==> src/rtl/pipe_pkg.sv <==
// Shared types for the five-stage pipeline controller:
// FSM states, forwarding-select codes and the per-stage shadow tag.
package pipe_pkg;

  typedef enum logic [1:0] {
    ST_IDLE  = 2'd0,
    ST_RUN   = 2'd1,
    ST_DRAIN = 2'd2
  } state_e;

  localparam logic [1:0] FWD_RF    = 2'b00;
  localparam logic [1:0] FWD_EXMEM = 2'b01;
  localparam logic [1:0] FWD_MEMWB = 2'b10;

  // Wide enough for any register-file address this core will use.
  localparam int TAG_DST_W = 8;

  typedef struct packed {
    logic                 valid;
    logic [TAG_DST_W-1:0] dst;
    logic                 reg_write;
    logic                 mem_read;
  } tag_t;

  function automatic logic tag_hit(
    input tag_t                 t,
    input logic [TAG_DST_W-1:0] a
  );
    return t.valid & t.reg_write & (t.dst == a);
  endfunction

endpackage

==> src/rtl/hazard_fwd_unit.sv <==
// Load-use hazard detection and operand forwarding selects for
// every source operand of the instruction sitting in ID.
module hazard_fwd_unit
  import pipe_pkg::*;
#(
  parameter int REG_ADDR_W = 3,
  parameter int NUM_SRC    = 2,
  parameter int FWD_EN     = 1
) (
  input  logic                          id_valid,
  input  logic [NUM_SRC*REG_ADDR_W-1:0] src_addr,
  input  logic [NUM_SRC-1:0]            src_used,
  input  tag_t                          ex_tag,
  input  tag_t                          mem_tag,
  input  tag_t                          wb_tag,
  output logic                          lu,
  output logic [2*NUM_SRC-1:0]          fwd_sel
);

  logic [TAG_DST_W-1:0] src;
  logic                 hit_ex;
  logic                 hit_mem;
  logic                 hit_wb;
  logic                 unused_tags;

  assign unused_tags = ^{mem_tag.mem_read, wb_tag.mem_read};

  always_comb begin
    lu      = 1'b0;
    fwd_sel = {NUM_SRC{FWD_RF}};
    src     = '0;
    hit_ex  = 1'b0;
    hit_mem = 1'b0;
    hit_wb  = 1'b0;
    for (int i = 0; i < NUM_SRC; i++) begin
      src     = TAG_DST_W'(src_addr[i*REG_ADDR_W +: REG_ADDR_W]);
      hit_ex  = id_valid & src_used[i] & tag_hit(ex_tag, src);
      hit_mem = id_valid & src_used[i] & tag_hit(mem_tag, src);
      hit_wb  = id_valid & src_used[i] & tag_hit(wb_tag, src);
      if (hit_ex && ex_tag.mem_read) lu = 1'b1;
      // Without forwarding every in-flight producer blocks ID.
      if (FWD_EN == 0) begin
        if (hit_ex || hit_mem || hit_wb) lu = 1'b1;
      end else if (hit_ex && !ex_tag.mem_read) begin
        fwd_sel[2*i +: 2] = FWD_EXMEM;
      end else if (hit_mem) begin
        fwd_sel[2*i +: 2] = FWD_MEMWB;
      end
    end
  end

endmodule

==> src/rtl/pipe_ctrl.sv <==
// Pipeline controller: stage valid bits, shadow tags, register
// enables, flush/bubble, stalls, forwarding and retire counting.
module pipe_ctrl
  import pipe_pkg::*;
#(
  parameter int REG_ADDR_W = 3,
  parameter int NUM_SRC    = 2,
  parameter int FWD_EN     = 1,
  parameter int CNT_W      = 32
) (
  input  logic                          clk,
  input  logic                          rst,
  input  logic                          start,
  input  logic                          halt,
  input  logic                          fetch_valid,
  input  logic [NUM_SRC*REG_ADDR_W-1:0] id_src_addr,
  input  logic [NUM_SRC-1:0]            id_src_used,
  input  logic [REG_ADDR_W-1:0]         id_dst_addr,
  input  logic                          id_reg_write,
  input  logic                          id_mem_read,
  input  logic                          branch_taken,
  input  logic                          ext_stall,
  output logic                          pc_en,
  output logic                          ifid_en,
  output logic                          idex_en,
  output logic                          exmem_en,
  output logic                          memwb_en,
  output logic                          ifid_flush,
  output logic                          idex_bubble,
  output logic [2*NUM_SRC-1:0]          fwd_sel,
  output logic [3:0]                    stage_valid,
  output logic                          wb_reg_write,
  output logic [REG_ADDR_W-1:0]         wb_dst_addr,
  output logic                          busy,
  output logic [CNT_W-1:0]              retire_count
);

  state_e           state_q;
  state_e           state_d;
  logic             id_valid_q;
  logic             id_valid_d;
  tag_t             ex_q;
  tag_t             ex_d;
  tag_t             mem_q;
  tag_t             mem_d;
  tag_t             wb_q;
  tag_t             wb_d;
  logic [CNT_W-1:0] cnt_q;
  logic [CNT_W-1:0] cnt_d;
  logic             active;
  logic             adv;
  logic             fetching;
  logic             lu;
  logic             ex_take;

  assign active   = (state_q != ST_IDLE);
  assign adv      = active & ~ext_stall;
  assign fetching = (state_q == ST_RUN) & fetch_valid & ~halt;
  assign ex_take  = id_valid_q & ~lu & ~branch_taken;

  assign stage_valid  = {wb_q.valid, mem_q.valid,
                         ex_q.valid, id_valid_q};
  assign wb_reg_write = wb_q.valid & wb_q.reg_write;
  assign wb_dst_addr  = wb_q.dst[REG_ADDR_W-1:0];
  assign busy         = active;
  assign retire_count = cnt_q;

  hazard_fwd_unit #(
    .REG_ADDR_W (REG_ADDR_W),
    .NUM_SRC    (NUM_SRC),
    .FWD_EN     (FWD_EN)
  ) u_hfu (
    .id_valid (id_valid_q),
    .src_addr (id_src_addr),
    .src_used (id_src_used),
    .ex_tag   (ex_q),
    .mem_tag  (mem_q),
    .wb_tag   (wb_q),
    .lu       (lu),
    .fwd_sel  (fwd_sel)
  );

  always_ff @(posedge clk or posedge rst) begin
    if (rst) begin
      state_q <= ST_IDLE;
    end else begin
      state_q <= state_d;
    end
  end

  always_comb begin
    state_d = state_q;
    if (!ext_stall) begin
      unique case (state_q)
        ST_IDLE: begin
          if (start && !halt) state_d = ST_RUN;
        end
        ST_RUN: begin
          if (halt) state_d = ST_DRAIN;
        end
        ST_DRAIN: begin
          if (stage_valid == 4'b0000) state_d = ST_IDLE;
        end
        default: state_d = ST_IDLE;
      endcase
    end
  end

  always_comb begin
    pc_en       = 1'b0;
    ifid_en     = 1'b0;
    idex_en     = 1'b0;
    ifid_flush  = 1'b0;
    idex_bubble = 1'b0;
    exmem_en    = adv;
    memwb_en    = adv;
    if (adv) begin
      if (branch_taken) begin
        pc_en       = 1'b1;
        ifid_en     = 1'b1;
        idex_en     = 1'b1;
        ifid_flush  = 1'b1;
        idex_bubble = 1'b1;
      end else if (lu) begin
        idex_en     = 1'b1;
        idex_bubble = 1'b1;
      end else begin
        pc_en   = 1'b1;
        ifid_en = 1'b1;
        idex_en = 1'b1;
      end
    end
  end

  always_comb begin
    id_valid_d = id_valid_q;
    ex_d       = ex_q;
    mem_d      = mem_q;
    wb_d       = wb_q;
    cnt_d      = cnt_q + CNT_W'(wb_q.valid & ~ext_stall);
    if (adv) begin
      wb_d           = mem_q;
      mem_d          = ex_q;
      ex_d.valid     = ex_take;
      ex_d.dst       = TAG_DST_W'(id_dst_addr);
      ex_d.reg_write = id_reg_write & ex_take;
      ex_d.mem_read  = id_mem_read & ex_take;
      // A stalled ID keeps its instruction; a branch kills it.
      if (branch_taken) begin
        id_valid_d = 1'b0;
      end else if (!lu) begin
        id_valid_d = fetching;
      end
    end
  end

  always_ff @(posedge clk or posedge rst) begin
    if (rst) begin
      id_valid_q <= 1'b0;
      ex_q       <= '0;
      mem_q      <= '0;
      wb_q       <= '0;
      cnt_q      <= '0;
    end else begin
      id_valid_q <= id_valid_d;
      ex_q       <= ex_d;
      mem_q      <= mem_d;
      wb_q       <= wb_d;
      cnt_q      <= cnt_d;
    end
  end

endmodule

==> config.mk <==
export PLATFORM = asap7
export DESIGN_NAME = pipe_ctrl
export DESIGN_NICKNAME = d
export VERILOG_FILES = /design/src/rtl/pipe_pkg.sv /design/src/rtl/hazard_fwd_unit.sv /design/src/rtl/pipe_ctrl.sv
export SDC_FILE = /design/constraint.sdc
export NUM_CORES = 1
export LEC_CHECK = 0
export ABC_AREA = 1
export ABC_CLOCK_PERIOD_IN_PS = 689
export BUFFER_PORTS_ARGS = -buffer_cell BUFx3_ASAP7_75t_R
export CORE_MARGIN = 1.5
export CORE_UTILIZATION = 50
export CORNER = WC
export CTS_CLUSTER_DIAMETER = 50
export DETAILED_ROUTE_END_ITERATION = 7
export HOLD_SLACK_MARGIN = 6.0
export PLACE_DENSITY = 0.77
export SYNTH_ARGS = -nofsm -noshare
export SYNTH_HDL_FRONTEND = slang
export SYNTH_SLANG_ARGS = --single-unit
==> constraint.sdc <==
# times in ps, capacitances in fF
create_clock -name clk -period 689 [get_ports clk]
set_clock_uncertainty 10 [all_clocks]
set_input_delay 34.45 -clock clk [delete_from_list [all_inputs] [get_ports clk]]
set_output_delay 34.45 -clock clk [all_outputs]
set_load 10 [all_outputs]
==> results of run 1 <==
-- kinds of logic (layout without fill, tap and decap cells) --
family / after synthesis / count (layout) / share of synthesized area [%]
xor gates and xnor gates: 32 / 32 / 11.5
DFF: 51 / 51 / 43.4
buffers and inverters: 78 / 172 / 8.91
AOI/OAI and AO/OA: 42 / 42 / 9.63
and+or+nand+nor: 120 / 120 / 26.4
other: 1 / 51 / 0.0983
-- cells in the final DEF, fill, tap and decap left out, types with 12 or more instances in the layout --
cell | synthesis | routed
INVx1_ASAP7_75t_R | 57 | 56
NAND2x1_ASAP7_75t_R | 22 | 22
DFFASRHQNx1_ASAP7_75t_R | 51 | 51
NOR2x1_ASAP7_75t_R | 43 | 43
TIEHIx1_ASAP7_75t_R | 1 | 51
BUFx3_ASAP7_75t_R | 0 | 71
AO21x1_ASAP7_75t_R | 19 | 19
XOR2x2_ASAP7_75t_R | 25 | 25
AND2x2_ASAP7_75t_R | 12 | 12
BUFx2_ASAP7_75t_R | 15 | 35
AND3x1_ASAP7_75t_R | 17 | 17
-- sequential cells by signal, summed over array words and instances (netlist names) --
| register | count |
|---|---|
| ex_q | 5 |
| id_valid_q | 1 |
| mem_q | 4 |
| retire_count | 32 |
| stage_valid | 3 |
| state_q | 2 |
| wb_dst_addr | 3 |
| wb_q | 1 |
-- final timing paths --
path | start | cells after the start | to
worst min-delay path | start | 4 | state_q[0]
max in group asynchronous | rst | 5 | retire_count[19]
worst max register to register | state_q[0] | 7 | id_valid_q
worst max-delay path | state_q[0] | 5 | idex_bubble
min in group asynchronous | rst | 4 | retire_count[10]
worst min register to register | ex_q[3] | 1 | mem_q[3]
-- layout make-up --
class                           count  area [um^2]
Inverter                           63         2.89
Sequential cell                    51         19.3
Tap cell                           68         1.98
Multi-Input combinational cell    194         21.2
Clock inverter                      2        0.190
Fill cell                         489         29.5
Timing Repair Buffer              101         8.40
Clock buffer                        6        0.539
Tie cell                           51         2.23
-- layer usage --
metal / global-route usage, % / routed length [um]
M5: 2.18 / 43
M7: 0 / 0
M6: 0 / 0
M4: 2.28 / 70
M3: 15.3 / 435
M2: 13.6 / 296
-- stage by stage --
stage / setup slack (ps) / util [%]
2_1_floorplan: 173 / -
3_3_place_gp: 240 / 62.5
3_5_place_dp: 230 / 62.5
4_1_cts: 117 / 65.8
5_1_grt: 91.9 / 65.8
6_report: 118 / 65.8
-- power by group --
| group | total [W] | switching, W | internal (W) |
|---|---|---|---|
| clock | 0.0000335 | 0.0000223 | 0.0000112 |
| combinational | 0.000137 | 0.0000852 | 0.0000511 |
| sequential | 0.0000834 | 0.0000148 | 0.0000685 |
| total | 0.000254 | 0.000122 | 0.000131 |
-- repair_timing --
| action | 4_1_cts | 5_1_grt |
|---|---|---|
| hold buffers | 28 | 0 |
| gates resized for setup | 0 | 0 |
| hold endpoints to repair | 39 | 0 |
-- worst max-delay path: stages, from the launching register on --
cell	delay (ps)
DFFASRHQNx1_ASAP7_75t_R	134
NAND2x1_ASAP7_75t_R	37
AND2x2_ASAP7_75t_R	74
INVx1_ASAP7_75t_R	100
AOI21x1_ASAP7_75t_R	37
BUFx3_ASAP7_75t_R	55
==> results.sh, run 1 <==
export IMPL_outcome="complete, no violations"
export IMPL_ys_ff_latch=51
export IMPL_timing_hold_violations_final=0
export IMPL_postCtsSetupBuffers=0
export IMPL_wire_length_of_the_first_global_routing_pass_um=1390
export IMPL_die_h_um=12.4
export IMPL_cts_inserted_buffers=5
export IMPL_placed_instances=500
export IMPL_ios=72
export IMPL_clockRootBuffer="BUFx2_ASAP7_75t_R"
export IMPL_clk_transition_reported_paths_ps=70
export IMPL_cts_htree_levels=2
export IMPL_hold_slack_ps=14.9
export IMPL_clkSinkCount=51
export IMPL_worst_pin_slew_ps=200
export IMPL_criticalPathCategory="register to output port"
export IMPL_worst_skew_pair_late_latency_ps=88
export IMPL_synthCells=324
export IMPL_synth_lib_cells_used_distinct=25
export IMPL_min_period_ps=571
export IMPL_critPathCaptureType="output port"
export IMPL_fmax_achieved_ghz=1.75
export IMPL_mappedNetlistArea_um2=44.5
export IMPL_gp_routability_congestion=0.537
export IMPL_worst_slew_margin_rel_pct=37.5
export IMPL_post_synth_cell_area_avg_um2=0.137
export IMPL_synth_area_top_cells="DFFASRHQNx1_ASAP7_75t_R 43%, XOR2x2_ASAP7_75t_R 9.0%, NOR2x1_ASAP7_75t_R 8.5%"
export IMPL_min_delay_worst_type="input port to register"
export IMPL_diodes=0
export IMPL_postSynth_topFlopCell="DFFASRHQNx1_ASAP7_75t_R"
export IMPL_final_nets=487
export IMPL_initial_utilization_pct=51.6
export IMPL_cp_data_arrival_time_ps=526
export IMPL_tritoncts="built"
export IMPL_detail_route_drc_violations=0
export IMPL_powerDensity_nw_per_um2=4470
export IMPL_antenna_violating_nets_left=0
export IMPL_grt_pass1_vias=2997
export IMPL_setup_violations_final=0
export IMPL_cp_max_fo=14
export IMPL_critPathLaunchType="register"
export IMPL_vdd_drop_max_mv=1.61
export IMPL_layoutNonFillerInstCount=536
export IMPL_drv_max_cap_violation_count=0
export IMPL_global_route_usage_total_pct=6.89
export IMPL_netlist_top_cells_count="57 x INVx1_ASAP7_75t_R, 51 x DFFASRHQNx1_ASAP7_75t_R, 43 x NOR2x1_ASAP7_75t_R"
export IMPL_finalWirelength_um=845
export IMPL_clock_tree_buffer_depth=2
export IMPL_p_total_w=0.000254
export IMPL_seq_area_frac_synth_pct=43.4
export IMPL_leakage_component_of_the_power_nw=661
export IMPL_synth_warning_count=1
export IMPL_reg_to_reg_slack_setup_ps=198
export IMPL_drt_iter0_markers=64
export IMPL_grt_setup_unrepaired="no"
export IMPL_grt_max_degree=31
export IMPL_drt_wirelength_per_cell_um=1.58
export IMPL_finish_instance_area_um2=56.7
export IMPL_via_count=3052
export IMPL_detailed_place_hpwl_um=679
export IMPL_routed_via_density=5.69
export IMPL_final_period_utilization_pct=82.9
export IMPL_synth_top_cell_by_area="DFFASRHQNx1_ASAP7_75t_R"
export IMPL_ffs_w_async_s_r_synth_pct=100
export IMPL_tns_setup_ps=0
export IMPL_area_growth_synth_to_final_pct=27.5
export IMPL_critPathRequiredTime_ps=645
export IMPL_synth_most_common_cell="INVx1_ASAP7_75t_R"
export IMPL_port_buffers=71
export IMPL_die_x_extent_um=12.4
export IMPL_post_place_cell_area_um2=53.9
export IMPL_drt_pre_antenna_iters=5
export IMPL_grt_overflow=0
export IMPL_netlist_area_leader_share_pct=43.4
export IMPL_die_area_um2=155
export IMPL_placeableCoreArea_um2=86.3
export IMPL_timing_max_transition_violations_final=0
export IMPL_post_route_cells_drive_above_1_share_pct=37.4
export IMPL_fp_row_count=34
No activity file was read; power rests on OpenSTA's default activity.
==> run 2: changes to the inputs <==
Settings changed: ABC_AREA 1 to 0, ABC_CLOCK_PERIOD_IN_PS 689 to 500, CORE_UTILIZATION 50 to 49, PLACE_DENSITY 0.77 to 0.8.
Clock period 689 ps to 500 ps, I/O delays scaled along.
==> results.sh, run 2 <==
export IMPL_post_place_cell_area_um2=50.4
export IMPL_netlist_top_cells_count="51 x DFFASRHQNx1_ASAP7_75t_R, 51 x INVx1_ASAP7_75t_R, 27 x XNOR2x2_ASAP7_75t_R"
export IMPL_via_count=2912
export IMPL_placeableCoreArea_um2=76.5
export IMPL_wire_length_of_the_first_global_routing_pass_um=1290
export IMPL_drt_wirelength_per_cell_um=1.54
export IMPL_criticalPathCategory="register to register"
export IMPL_comb_power_share_pct=56.3
export IMPL_list_of_cells_traversed_by_the_critical_path="OR5x2 -> OR4x2 -> OR3x2 -> OR4x2 -> OR3x1 -> XNOR2x1"
export IMPL_layout_cells_most_common="BUFx2_ASAP7_75t_R"
export IMPL_synthCells=259
export IMPL_final_period_utilization_pct=109
export IMPL_clockRootBuffer="BUFx2_ASAP7_75t_R"
export IMPL_tns_setup_ps=-436
export IMPL_detail_route_drc_violations=0
export IMPL_die_h_um=11.9
export IMPL_vdd_drop_max_mv=2.22
export IMPL_cp_max_fo=4
export IMPL_clkPwrFrac_pct=11.0
export IMPL_netlist_area_leader_share_pct=49.9
export IMPL_area_growth_synth_to_final_pct=41.5
export IMPL_mappedNetlistArea_um2=38.8
export IMPL_most_prevalent_standard_cell_on_the_critical_path="OR4x2_ASAP7_75t_R"
export IMPL_placed_instances=463
export IMPL_synth_lib_cells_used_distinct=26
export IMPL_cts_inserted_buffers=5
export IMPL_ffs_w_async_s_r_synth_pct=100
export IMPL_ys_ff_latch=51
export IMPL_drt_pre_antenna_iters=2
export IMPL_fmax_achieved_ghz=1.84
export IMPL_post_synth_cell_area_avg_um2=0.150
export IMPL_cp_data_arrival_time_ps=592
export IMPL_netSwitchingPower_w=0.000191
export IMPL_synth_area_top_cells="DFFASRHQNx1_ASAP7_75t_R 50%, XNOR2x2_ASAP7_75t_R 11%, INVx1_ASAP7_75t_R 5.8%"
export IMPL_grt_max_degree=27
export IMPL_cts_htree_levels=2
export IMPL_p_total_w=0.000426
export IMPL_gp_routability_congestion=0.515
export IMPL_global_route_usage_total_pct=7.06
export IMPL_clk_transition_reported_paths_ps=71
export IMPL_min_period_ps=543
export IMPL_grt_pass1_vias=2787
export IMPL_cellInternalPower_w=0.000234
export IMPL_tritoncts="built"
export IMPL_violations="negative setup slack"
export IMPL_critPathRequiredTime_ps=549
export IMPL_port_buffers=71
export IMPL_critPathCaptureType="register"
export IMPL_grt_overflow=0
export IMPL_outcome="complete, but fails checks"
export IMPL_critPathLaunchType="register"
export IMPL_largest_reg_flops=32
export IMPL_powerDensity_nw_per_um2=7770
export IMPL_crit_path_top_delay_cell="DFFASRHQNx1_ASAP7_75t_R"
export IMPL_leakage_component_of_the_power_nw=571
export IMPL_worst_pin_slew_ps=169
export IMPL_grt_setup_unrepaired="yes"
export IMPL_fp_row_count=32
export IMPL_die_area_um2=141
export IMPL_final_nets=466
export IMPL_post_route_cells_drive_above_1_share_pct=52.3
export IMPL_sequentialPowerShare_pct=32.7
export IMPL_timing_hold_violations_final=0
export IMPL_seq_area_frac_synth_pct=49.9
export IMPL_finish_instance_area_um2=54.8
export IMPL_cp_slowest_stage_delay_ps=109
export IMPL_die_x_extent_um=11.9
export IMPL_ios=72
export IMPL_antenna_violating_nets_left=0
export IMPL_clock_tree_buffer_depth=2
export IMPL_worst_skew_pair_late_latency_ps=87
export IMPL_power_switching_fraction_pct=44.9
export IMPL_routed_via_density=5.70
export IMPL_min_delay_worst_type="input port to register"
export IMPL_layout_setup_ws_ps=-43.3
export IMPL_synth_top_cell_by_area="DFFASRHQNx1_ASAP7_75t_R"
export IMPL_finalWirelength_um=788
export IMPL_worst_path_buf_inv=0
export IMPL_clkSinkCount=51
export IMPL_layoutNonFillerInstCount=511
export IMPL_diodes=0
export IMPL_detailed_place_hpwl_um=604
export IMPL_postSynth_topFlopCell="DFFASRHQNx1_ASAP7_75t_R"
export IMPL_initial_utilization_pct=50.6
export IMPL_count_of_filler_cells_inserted_in_the_layout=379
export IMPL_timing_max_transition_violations_final=0
export IMPL_worst_slew_margin_rel_pct=47.1
export IMPL_commonest_non_fill_non_tap_cells_in_the_layout="74 x BUFx2_ASAP7_75t_R, 70 x BUFx3_ASAP7_75t_R, 51 x DFFASRHQNx1_ASAP7_75t_R, 51 x TIEHIx1_ASAP7_75t_R, 49 x INVx1_ASAP7_75t_R"
export IMPL_synth_warning_count=1
export IMPL_drv_max_cap_violation_count=0
export IMPL_critPathTopFamily="simple AND/OR/NAND/NOR gates"
export IMPL_drt_iter0_markers=53
export IMPL_setup_violations_final=18
==> run 2: changes by cell type after synthesis, moves of 6 or more <==
| cell | change |
|---|---|
| NOR2x1_ASAP7_75t_R | -35 |
| XNOR2x2_ASAP7_75t_R | +20 |
| XOR2x2_ASAP7_75t_R | -19 |
| AND3x1_ASAP7_75t_R | -15 |
| NAND2x1_ASAP7_75t_R | -12 |
| AO21x1_ASAP7_75t_R | -11 |
| INVx1_ASAP7_75t_R | -6 |
| OR4x2_ASAP7_75t_R | +6 |
==> run 2: power groups by stage <==
stage	Clock (W)	Combinational [W]	Sequential, W
after global routing	0.0000499	0.000249	0.000141
after global placement	0	0.000223	0.000142
after CTS	0.0000471	0.000237	0.000140
final	0.0000468	0.000240	0.000139
after floorplan	0	0.000172	0.000144
after detailed placement	0	0.000225	0.000143
==> run 2: logic make-up after synthesis <==
kind of cell              count (synthesis)  share of synthesized area [%]
AOI/OAI and AO/OA                        34                           9.37
xor gates and xnor gates                 34                           14.1
buffers and inverters                    65                           8.39
DFF                                      51                           49.9
other                                     1                          0.113
and+or+nand+nor                          74                           18.1
==> run 2: worst paths after layout <==
kind / startpoint / endpoint / slack [ps] / cells past startpoint
min in group asynchronous: rst / retire_count[25] / 32 / 5
worst min-delay path: ext_stall / retire_count[4] / 19 / 5
worst min register to register: mem_q[1] / wb_q[1] / 81 / 1
worst max register to register: retire_count[2] / retire_count[31] / -43 / 6
worst max-delay path: retire_count[2] / retire_count[31] / -43 / 6
max in group asynchronous: rst / retire_count[24] / 290 / 6
==> run 2: final cells by class <==
type                       instances  area (um^2)  area share [%]
sequential                        51         19.3            35.3
multi-input combinational        142         16.5            30.1
tie                               51         2.23            4.07
inverter                          51         2.26            4.12
tap                               64         1.87            3.40
clock buffer                       6        0.569            1.04
clock inverter                     2        0.175           0.319
timing repair buffer             144         11.9            21.7
==> run 2: tightest hold or removal path, stage by stage <==
cell and delay (ps):
BUFx3_ASAP7_75t_R 20, OR5x2_ASAP7_75t_R 33, BUFx2_ASAP7_75t_R 31, OAI21x1_ASAP7_75t_R 14, AND2x2_ASAP7_75t_R 28
==> run 2: stage by stage <==
| stage | utilization, % | worst slack (ps) | hold WS [ps] |
|---|---|---|---|
| 4_1_cts | 70.5 | -39.7 | 6.47 |
| 5_1_grt | 71.6 | -52.7 | 17.6 |
| 3_5_place_dp | 65.9 | -36.1 | 49.1 |
| 2_1_floorplan | - | -63.2 | 24.4 |
| 3_3_place_gp | 65.9 | -25.6 | 47.6 |
| 6_report | 71.6 | -43.3 | 18.9 |
==> run 2: metal layers <==
layer / global-route usage (%) / vias up / routed length (um)
M1: - / 1125 / -
M2: 15.2 / 1555 / 264
M3: 15.0 / 188 / 416
M4: 2.76 / 44 / 82
M5: 1.48 / 0 / 25
M6: 0 / 0 / 0
M7: 0 / - / 0
==> run 2: repair_timing <==
item | 4_1_cts | 5_1_grt
pin swaps | 8 | 15
setup endpoints to repair | 21 | 23
hold endpoints to repair | 34 | 3
hold buffers | 29 | 1
resized for setup | 11 | 9
setup buffers | 4 | 6
==> run 3: changes to the inputs <==
Settings changed: ABC_CLOCK_PERIOD_IN_PS 500 to 670, CORE_UTILIZATION 49 to 50, PLACE_DENSITY 0.8 to 0.78.
Clock period 500 ps to 670 ps, I/O delays scaled along.
==> results.sh, run 3 (synthesized netlist as in run 2, its figures left out) <==
export IMPL_cellInternalPower_w=0.000162
export IMPL_min_delay_worst_type="input port to register"
export IMPL_global_route_usage_total_pct=6.84
export IMPL_postCtsSetupBuffers=0
export IMPL_finalWirelength_um=742
export IMPL_timing_hold_violations_final=0
export IMPL_leakage_component_of_the_power_nw=495
export IMPL_ios=72
export IMPL_placeableCoreArea_um2=75.6
export IMPL_worst_pin_slew_ps=219
export IMPL_initial_utilization_pct=51.3
export IMPL_via_count=2684
export IMPL_die_h_um=11.8
export IMPL_diodes=0
export IMPL_post_route_cells_drive_above_1_share_pct=46.2
export IMPL_routed_via_density=5.70
export IMPL_area_growth_synth_to_final_pct=32.5
export IMPL_routed_wl_m3_um=376
export IMPL_m4_wirelength_um=76
export IMPL_grt_setup_unrepaired="no"
export IMPL_detailed_place_hpwl_um=577
export IMPL_gp_routability_congestion=0.519
export IMPL_grt_pass1_vias=2715
export IMPL_port_buffers=71
export IMPL_post_place_cell_area_um2=48.2
export IMPL_vdd_drop_max_mv=1.84
export IMPL_clock_tree_buffer_depth=2
export IMPL_critPathLaunchType="register"
export IMPL_tritoncts="built"
export IMPL_criticalPathCategory="register to register"
export IMPL_die_area_um2=139
export IMPL_clkPwrFrac_pct=11.4
export IMPL_cts_hold_buffers_added=31
export IMPL_timing_max_transition_violations_final=0
export IMPL_fmax_achieved_ghz=1.70
export IMPL_tns_setup_ps=0
export IMPL_clk_transition_reported_paths_ps=78
export IMPL_hold_slack_ps=13.1
export IMPL_layout_cells_most_common="BUFx3_ASAP7_75t_R"
export IMPL_drv_max_cap_violation_count=0
export IMPL_largest_reg_flops=32
export IMPL_sequentialPowerShare_pct=35.7
export IMPL_layoutNonFillerInstCount=471
export IMPL_min_period_ps=587
export IMPL_final_nets=426
export IMPL_outcome="complete, no violations"
export IMPL_die_x_extent_um=11.8
export IMPL_cp_max_fo=6
export IMPL_cts_inserted_buffers=5
export IMPL_commonest_non_fill_non_tap_cells_in_the_layout="71 x BUFx3_ASAP7_75t_R, 51 x DFFASRHQNx1_ASAP7_75t_R, 51 x TIEHIx1_ASAP7_75t_R"
export IMPL_critPathRequiredTime_ps=725
export IMPL_cts_htree_levels=2
export IMPL_grt_max_degree=31
export IMPL_wire_length_of_the_first_global_routing_pass_um=1240
export IMPL_critPathCaptureType="register"
export IMPL_grt_overflow=0
export IMPL_power_switching_fraction_pct=46.6
export IMPL_drt_iter0_markers=68
export IMPL_worst_skew_pair_late_latency_ps=90
export IMPL_worst_slew_margin_rel_pct=31.4
export IMPL_antenna_violating_nets_left=0
export IMPL_netSwitchingPower_w=0.000142
export IMPL_powerDensity_nw_per_um2=5920
export IMPL_placed_instances=432
export IMPL_fp_row_count=32
export IMPL_cts_resized_gates=0
export IMPL_finish_instance_area_um2=51.3
export IMPL_detail_route_drc_violations=0
export IMPL_clockRootBuffer="BUFx2_ASAP7_75t_R"
export IMPL_wl_m2_um=258
export IMPL_clkSinkCount=51
export IMPL_comb_power_share_pct=52.8
export IMPL_drt_wirelength_per_cell_um=1.58
export IMPL_drt_pre_antenna_iters=4
export IMPL_setup_violations_final=0
export IMPL_final_period_utilization_pct=87.6
export IMPL_p_total_w=0.000304
export IMPL_cp_data_arrival_time_ps=642
-- run 3: cell count changes in the layout (fill, tap and decap cells not counted), moves of 3 or more --
cell,delta
NOR2x2_ASAP7_75t_R,-3
BUFx2_ASAP7_75t_R,-36
BUFx6f_ASAP7_75t_R,-5
NOR2x1_ASAP7_75t_R,+3
-- run 3: per-layer routing --
layer  part of all wire (%)  global-route usage (%)  vias up
M3                       51                    14.6      151
M4                       10                    2.95       43
M2                       35                    13.8     1445
M6                        0                       0        0
M5                      4.2                    2.00        0
M1                        -                       -     1045
M7                        0                       0        -
-- run 3: worst paths after layout --
path	depth (start not counted)	slack (ps)	start	endpoint
setup reg to reg	6	83	stage_valid[3]	retire_count[31]
hold / removal	5	13	branch_taken	stage_valid[1]
min in group asynchronous	4	16	rst	retire_count[13]
setup / recovery	6	83	stage_valid[3]	retire_count[31]
max in group asynchronous	5	455	rst	ex_q[0]
hold reg to reg	1	73	mem_q[1]	wb_q[1]
-- run 3: worst max-delay path, cell delays in order (launching register included) --
cell	delay, ps
DFFASRHQNx1_ASAP7_75t_R	133
OR5x2_ASAP7_75t_R	97
OR4x2_ASAP7_75t_R	89
OR3x2_ASAP7_75t_R	73
OR4x2_ASAP7_75t_R	80
OR3x1_ASAP7_75t_R	58
XNOR2x1_ASAP7_75t_R	20
-- run 3: power groups by stage --
stage               sequential [W]   clock, W  combinational (W)
detailed placement        0.000111          0           0.000155
global route              0.000111  0.0000369           0.000167
global placement          0.000110          0           0.000154
finish                    0.000109  0.0000347           0.000161
floorplan                 0.000107          0           0.000128
CTS                       0.000109  0.0000351           0.000162
-- run 3: per-stage QoR --
step	worst slack [ps]	utilization (%)
2_1_floorplan	107	-
3_3_place_gp	99.7	63.7
3_5_place_dp	95.6	63.7
4_1_cts	84.0	67.9
5_1_grt	72.1	67.9
6_report	82.9	67.9
-- run 3: final cells by class --
type / instances / area [um^2]
tap: 64 / 1.87
clock inverter: 3 / 0.554
inverter: 51 / 2.25
tie: 51 / 2.23
sequential: 51 / 19.3
clock buffer: 5 / 0.365
multi-input combinational: 142 / 16.1
fill: 430 / 24.2
timing repair buffer: 104 / 8.62
